[src/rtl/serial_add_ctrl.sv]
// Bit-serial adder controller: one full_adder cell adds two WIDTH-bit operands LSB first.
// Optional subtract mode is enabled by defining SERIAL_ADD_SUB_EN.

module full_adder (
  input  logic a,
  input  logic b,
  input  logic ci,
  output logic s,
  output logic co
);
  assign s  = a ^ b ^ ci;
  assign co = (a & b) | (ci & (a ^ b));
endmodule

module serial_add_ctrl #(
  parameter int WIDTH = 8
) (
  input  logic             clk,
  input  logic             rst,
  input  logic             start,
  input  logic [WIDTH-1:0] op_a,
  input  logic [WIDTH-1:0] op_b,
  input  logic             cin,
`ifdef SERIAL_ADD_SUB_EN
  input  logic             sub,
`endif
  output logic             busy,
  output logic             done,
  output logic [WIDTH-1:0] result,
  output logic             cout
);

  localparam int CNT_W = $clog2(WIDTH + 1);
  localparam logic [CNT_W-1:0] LAST = CNT_W'(WIDTH - 1);

  // Bit 0 of the encoding is busy and bit 1 is done, so both decode glitch-free.
  typedef enum logic [1:0] {
    S_IDLE = 2'b00,
    S_RUN  = 2'b01,
    S_DONE = 2'b11
  } state_e;

  state_e           state_q, state_d;
  logic [WIDTH-1:0] sh_a_q, sh_a_d;
  logic [WIDTH-1:0] sh_b_q, sh_b_d;
  logic [WIDTH-1:0] acc_q, acc_d;
  logic [WIDTH-1:0] result_q, result_d;
  logic [CNT_W-1:0] cnt_q, cnt_d;
  logic             carry_q, carry_d;
  logic             cout_q, cout_d;

  logic             fa_sum, fa_co;
  logic [WIDTH-1:0] sum_msb;
  logic [WIDTH-1:0] acc_shift;

  full_adder u_fa (
    .a  (sh_a_q[0]),
    .b  (sh_b_q[0]),
    .ci (carry_q),
    .s  (fa_sum),
    .co (fa_co)
  );

  // Sum bit enters at the MSB; built this way so WIDTH=1 needs no special case.
  always_comb begin
    sum_msb = '0;
    sum_msb[WIDTH-1] = fa_sum;
    acc_shift = (acc_q >> 1) | sum_msb;
  end

  always_ff @(posedge clk or posedge rst) begin
    if (rst) begin
      state_q  <= S_IDLE;
      sh_a_q   <= '0;
      sh_b_q   <= '0;
      acc_q    <= '0;
      result_q <= '0;
      cnt_q    <= '0;
      carry_q  <= 1'b0;
      cout_q   <= 1'b0;
    end else begin
      state_q  <= state_d;
      sh_a_q   <= sh_a_d;
      sh_b_q   <= sh_b_d;
      acc_q    <= acc_d;
      result_q <= result_d;
      cnt_q    <= cnt_d;
      carry_q  <= carry_d;
      cout_q   <= cout_d;
    end
  end

  always_comb begin
    state_d  = state_q;
    sh_a_d   = sh_a_q;
    sh_b_d   = sh_b_q;
    acc_d    = acc_q;
    result_d = result_q;
    cnt_d    = cnt_q;
    carry_d  = carry_q;
    cout_d   = cout_q;
    case (state_q)
      S_IDLE: begin
        if (start) begin
          sh_a_d  = op_a;
          sh_b_d  = op_b;
          carry_d = cin;
`ifdef SERIAL_ADD_SUB_EN
          // Two's-complement subtract: invert B and inject a carry of one.
          if (sub) begin
            sh_b_d  = ~op_b;
            carry_d = 1'b1;
          end
`endif
          acc_d   = '0;
          cnt_d   = '0;
          state_d = S_RUN;
        end
      end
      S_RUN: begin
        sh_a_d  = sh_a_q >> 1;
        sh_b_d  = sh_b_q >> 1;
        acc_d   = acc_shift;
        carry_d = fa_co;
        cnt_d   = cnt_q + CNT_W'(1);
        if (cnt_q == LAST) begin
          result_d = acc_shift;
          cout_d   = fa_co;
          state_d  = S_DONE;
        end
      end
      S_DONE:  state_d = S_IDLE;
      default: state_d = S_IDLE;
    endcase
  end

  always_comb begin
    busy   = state_q[0];
    done   = state_q[1];
    result = result_q;
    cout   = cout_q;
  end

endmodule

[config.mk]
export PLATFORM = asap7
export DESIGN_NAME = serial_add_ctrl
export DESIGN_NICKNAME = d
export VERILOG_FILES = /design/src/rtl/serial_add_ctrl.sv
export SDC_FILE = /design/constraint.sdc
export NUM_CORES = 1
export LEC_CHECK = 0
export BUFFER_PORTS_ARGS = -buffer_cell BUFx2_ASAP7_75t_R
export CORE_MARGIN = 1.2
export CORE_UTILIZATION = 60
export CORNER = TC
export DETAILED_ROUTE_END_ITERATION = 10
export PLACE_DENSITY = 0.9
export REMOVE_ABC_BUFFERS = 1
export SYNTH_ARGS = -nofsm -noshare
export SYNTH_HDL_FRONTEND = slang
export SYNTH_SLANG_ARGS = --single-unit
[constraint.sdc]
# times in ps, capacitances in fF
create_clock -name clk -period 500 [get_ports clk]
set_input_delay 50 -clock clk [delete_from_list [all_inputs] [get_ports clk]]
set_output_delay 50 -clock clk [all_outputs]
set_load 0.5 [all_outputs]
==> impl_results.md, run 1 <==
* M4 routed WL at ~45 um
* Share of cells above drive strength 1 at approximately a quarter
* Post-CTS Setup Inserts at 0
* Pre-antenna DRT Iters at 2
* First-pass GRT wire length at between 700 and 800 um
* Post-synth ARST share at 100%
* Core footprint at 43.7 um2
* Worst EP required at 534 ps
* Area grow syn2layout at 17.3%
* Seq/Total Area, Yosys at roughly 53%
* Most common cell in the netlist: DFFASRHQNx1
* Clock root cell: BUFx2
* Leak at roughly 20 nW
* Row Count at 24
* Delay-heaviest family, CP: compound AO/OA/AOI/OAI gates
* Inst Count DP at between 200 and 300
* Filler cell count at 223
* Relative slew slack at 28.9%
* Clock sinks at 39
* Setup_tns at 0 ps
* Leading area contributor after synthesis: DFFASRHQNx1
* Port Buffers at 30
* Top cell type's share of synthesized area at a little over half
* Nets at around 270
* Period utilization at between 60% and 70%
* Worst slew pin tran at 228 ps
* Syn_area_per_cell at roughly 0.16 um2
* RSZ-0062 raised after global routing: no
* Setup crit end kind: flip-flop
* CTS resizes at 0
* TritonCTS buffer count at 5
* Wirelength, routed at 450 um
* Hold Path Class: input pin to flip-flop
* Die height at slightly above 9 um
* CTS max path bufs at 2
* Status: finished clean
* H-tree levels at 2
* Fmax at roughly 3.0 GHz
* Worst-Skew Late Latency at 53 ps
* Clock Pin Slew Worst Setup and Hold Paths at 35 ps
* Synth warn at 1
* Mapped Area at about 28 um2
* Peak supply drop at about 0.0033 V
* Cell breakdown of the critical path: BUFx3 -> INVx3 -> OAI21x1 -> INVx5 -> OAI22x1
* Vias at approximately 1800
* WP buf/inv at 3
* Post-synth top cells: 39 x DFFASRHQNx1, 33 x INVx1, 16 x AND3x1
* Mapped Cells at about 180
* Wl on M2 at roughly 160 um
* CTS Hold Bufs at 0
* Placer Congestion at 0.501
* Wirelength per Cell at around 1.5 um
* Non-Filler Instances at 294
* Synth area leaders: DFFASRHQNx1 53%, AOI22x1 6.8%, INVx1 5.2%
* PD cells at approximately 14000 nW/um2
* Antenna cells at 0
* Worst setup SP type: flip-flop
* Hold Vio Cnt, Final at 0
* CP max stage delay at 115 ps
* Skew final at between 5 and 6 ps
* Setup-failing EPs final at 0
* Starting Density at about 64%
* Dpl hpwl at approximately 320 um
* I/O Pins at 31
* Gr usage total at 6.89%
* Number of global-route vias before repair at roughly 1700
* Crit Path Class: flip-flop to flip-flop
* Die area at 85.1 um2
* Yosys cell types at 27
* Initial DRC count at 57
* Post-synth top flop: DFFASRHQNx1
* Residual DRC at 0
* Post-route ant nets at 0
* Number of max-cap violations at 0
* Largest net degree at the start of global routing at 40
* CTS tree: built
* Via-to-Cell Ratio at between 6 and 7
* M3 wire length at around 220 um
* Slowest CP cell: OAI21x1
* Grt ovf at 0
* Arr. time, crit path at around 370 ps
* Pins Over Slew Limit at 0
* CP Max Fanout at 20
* Number of synthesized register bits at 39
* Fin crit period at 331 ps
* Die span in x at between 9 and 10 um
## power by group
group	switching [mW]	internal [mW]
registers	0.0325	0.154
logic	0.107	0.102
clock network	0.0301	0.0260
## placed cells by master (no fill, tap or decap), types with 2 or more instances in the layout
| cell | count |
|---|---|
| DFFASRHQNx1 | 39 |
| TIEHIx1 | 39 |
| BUFx2 | 35 |
| INVx1 | 33 |
| AND3x1 | 16 |
| AO21x1 | 15 |
| AOI22x1 | 13 |
| NAND2x1 | 11 |
| OA21x2 | 11 |
| OAI22x1 | 7 |
| NOR2x1 | 4 |
| INVx3 | 3 |
| AO22x1 | 3 |
| BUFx3 | 3 |
| OR3x1 | 2 |
| AO32x1 | 2 |
## sequential cells by signal (all words and copies together), names as in the netlist
name and count:
result 8, sh_a_q 8, sh_b_q 8, acc_q 7
cnt_q 4, state_q 2, carry_q 1, cout 1
## kinds of logic after synthesis
logic type      synth area share [%]
simple gates                    12.4
other cells                    0.157
xor+xnor                       0.574
buf+inv                         11.4
compound gates                  21.8
fa+ha+maj                      0.731
flops                           52.9
## metal layers
layer  vias up  global-route usage, %  part of all wire [%]
M7           -                      0                     0
M2         999                   15.2                    36
M3         121                   13.3                    49
M6           0                      0                     0
M1         682                      -                     -
M5           0                   2.50                   4.0
M4          24                   2.74                    10
## path summary, 6_finish.rpt
check                      slack, ps                    end  depth (start not counted)                    from
min                               14  sh_b_q[7]$_DFFE_PP0P_                          2                 op_b[7]
min reg2reg                       55  sh_b_q[2]$_DFFE_PP0P_                          1   sh_b_q[2]$_DFFE_PP0P_
min in group asynchronous         25  result[4]$_DFFE_PP0P_                          3                     rst
max reg2reg                      169   acc_q[2]$_DFFE_PP0P_                          5  state_q[0]$_DFFE_PP0P_
max in group asynchronous        430  result[7]$_DFFE_PP0P_                          3                     rst
max                              169   acc_q[2]$_DFFE_PP0P_                          5  state_q[0]$_DFFE_PP0P_
## stage by stage
step | hold slack [ps] | power [mW] | cell area [um2] | worst slack, ps | util [%]
2_1_floorplan | 54.0 | 0.361 | 28.1 | 146 | -
6_report | 14.1 | 0.452 | 32.8 | 169 | 74.9
3_5_place_dp | 56.3 | 0.399 | 32.0 | 172 | 73.1
3_3_place_gp | 55.3 | 0.394 | 32.0 | 175 | 73.1
4_1_cts | 13.1 | 0.453 | 32.8 | 169 | 74.9
5_1_grt | 10.4 | 0.470 | 32.8 | 156 | 74.9
## final cells by class
cell class,count,area (um2),share of cell area (%)
well taps,48,1.40,4.27
flip-flops and latches,39,14.8,45.1
clock inverters,1,0.0729,0.222
inverters,36,1.69,5.16
repair buffers,33,2.45,7.47
clock buffers,7,0.744,2.27
multi-input cells,91,9.93,30.3
tie cells,39,1.71,5.20
No activity file was read; power rests on OpenSTA's default activity.
==> inputs of run 2 (changes only) <==
- CORE_UTILIZATION: 60 -> 51
- PLACE_DENSITY: 0.9 -> 0.83
- clock period: 500 -> 270 ps (I/O delays scaled with it)
==> run 2 against run 1 <==
Net effect: die area up 13%; fmax increased by 39%; register-to-register slack worse by 140 ps; clock skew increased by 0.77 ps; sequential share of layout area is 0.87 points lower; non-clock buffer count grew 7; critical path type unchanged; critical endpoint is now cnt_q[3]$_DFFE_PP0P_; highest routed layer unchanged.
==> impl_results.md, run 2 (synthesis gave the netlist of run 1 again) <==
* Status: finished clean
* Finished Cell Area at ~33 um2
* Launch point of the worst reg-to-reg path: state_q[0]$_DFFE_PP0P_
* Grt ovf at 0
* Dpl cell area at about 32 um2
* Most common cell after layout, fill and taps aside: BUFx2
* Setup crit end kind: flip-flop
* Number of max-cap violations at 0
* CP Max Fanout at 18
* Wirelength, routed at between 400 and 500 um
* TritonCTS buffer count at 5
* Antenna cells at 0
* Worst slew pin tran at approximately 83 ps
* Commonest non-fill, non-tap cells in the layout: 40 x BUFx2, 39 x DFFASRHQNx1, 39 x TIEHIx1
* Via-to-Cell Ratio at 5.95
* Worst EP required at just over 300 ps
* Area occupied by multi-input gates at about 9.9 um2
* Wirelength per Cell at 1.46 um
* Reg2reg setup slack at between 30 and 40 ps
* Clock sinks at 39
* Core footprint at about 52 um2
* Worst Hold Path Cells at 4
* Hold Path Class: input pin to flip-flop
* FF-to-FF path depth at 4
* Gr usage total at under 10%
* Critical R2R Capture: cnt_q[3]$_DFFE_PP0P_
* Post-route ant nets at 0
* Starting Density at a little over half
* First-pass GRT wire length at about 770 um
* Storage cell area at 14.8 um2
* Peak supply drop at ~0.0056 V
* Slowest CP cell: DFFASRHQNx1
* Die height at about 10 um
* Share of cells above drive strength 1 at around 26%
* Largest net degree at the start of global routing at 40
* Worst setup SP type: flip-flop
* Hold slack at slightly above 9 ps
* Fmax at 4.20 GHz
* Cell breakdown of the critical path: BUFx3 -> OR4x1 -> OR3x1 -> NAND2x1
* Pins Over Slew Limit at 0
* CTS max path bufs at 2
* Hold Vio Cnt, Final at 0
* Setup-failing EPs final at 0
* Relative slew slack at about three quarters
* Row Count at 26
* Setup ws final at ~32 ps
* Hold-critical path endpoint: carry_q$_DFFE_PP0P_
* Initial DRC count at 25
* Placer Congestion at 0.518
* H-tree levels at 2
* CP max stage delay at about 75 ps
* Nets at between 200 and 300
* Worst-Skew Late Latency at 53 ps
* RSZ-0062 raised after global routing: no
* Arr. time, crit path at between 200 and 300 ps
* I/O Pins at 31
* Pre-antenna DRT Iters at 3
* Area grow syn2layout at 19.6%
* CTS tree: built
* Period utilization at roughly nine tenths
* Leak at about 20 nW
* Clock root cell: BUFx2
* Port Buffers at 30
* Clock Pin Slew Worst Setup and Hold Paths at approximately 37 ps
* Skew final at 5.93 ps
* Crit Path Class: flip-flop to flip-flop
* Crit path from: state_q[0]$_DFFE_PP0P_
* Vias at about 1800
* Number of global-route vias before repair at 1731
* Pre-CTS setup slack at 42.3 ps
* Fin crit period at roughly 240 ps
* Die area at between 90 and 100 um2
* PD cells at ~25000 nW/um2
* Dpl hpwl at between 300 and 400 um
* Delay-heaviest family, CP: simple AND/OR/NAND/NOR gates
* Die span in x at 9.80 um
* Residual DRC at 0
* Hold_sp: cin
* Filler cell count at 273
* WP buf/inv at 1
run 2: cell count changes in the layout (fill, tap and decap cells not counted):
cell	change
BUFx2	+5
BUFx3	+3
BUFx6f	+1
BUFx8	-1
INVx3	-1
run 2: worst max-delay path by stage:
stage | endpoint | slack [ps] | cells past startpoint
finish | cnt_q[3]$_DFFE_PP0P_ | 32 | 4
floorplan | sh_a_q[7]$_DFFE_PP0P_ | -84 | 2
global placement | result[7]$_DFFE_PP0P_ | 44 | 4
detailed placement | result[6]$_DFFE_PP0P_ | 42 | 3
CTS | result[7]$_DFFE_PP0P_ | 37 | 3
global route | cnt_q[3]$_DFFE_PP0P_ | 26 | 4
run 2: per-layer routing:
| metal | vias up | track usage (%) | wire [um] |
|---|---|---|---|
| M1 | 696 | - | - |
| M2 | 983 | 12.5 | 153 |
| M3 | 109 | 11.9 | 222 |
| M4 | 27 | 2.41 | 39 |
| M5 | 0 | 3.28 | 30 |
| M6 | 0 | 0 | 0 |
| M7 | - | 0 | 0 |
run 2: metrics by stage:
stage          TNS, ps  power, mW  util (%)  instances
2_1_floorplan    -2269      0.669         -        205
3_3_place_gp         0      0.739      63.0        294
3_5_place_dp         0      0.747      63.0        294
4_1_cts              0      0.838      64.8        305
5_1_grt              0      0.870      64.8        305
6_report             0      0.834      64.8        305
run 2: power breakdown:
part | internal (mW) | switching [mW] | leakage (nW)
Sequential | 0.286 | 0.0634 | 6.71
Clock | 0.0415 | 0.0529 | 0.784
Combinational | 0.195 | 0.195 | 13.0
Total | 0.522 | 0.312 | 20.5
run 2: worst min-delay path, cell delays in order:
cell and delay [ps]:
BUFx2 15, INVx1 7, AO22x1 21, AOI22x1 10
run 2: layout make-up:
class / count / area share, %
clock buffers: 8 / 2.14
inverters: 36 / 5.06
multi-input cells: 91 / 29.7
flip-flops and latches: 39 / 44.2
well taps: 52 / 4.54
tie cells: 39 / 5.10
repair buffers: 40 / 9.21
run 2: timing repair:
item,CTS,global route
gates resized for setup,0,0
setup buffers,0,0
endpoints found under the hold margin,41,0
hold buffers,3,0
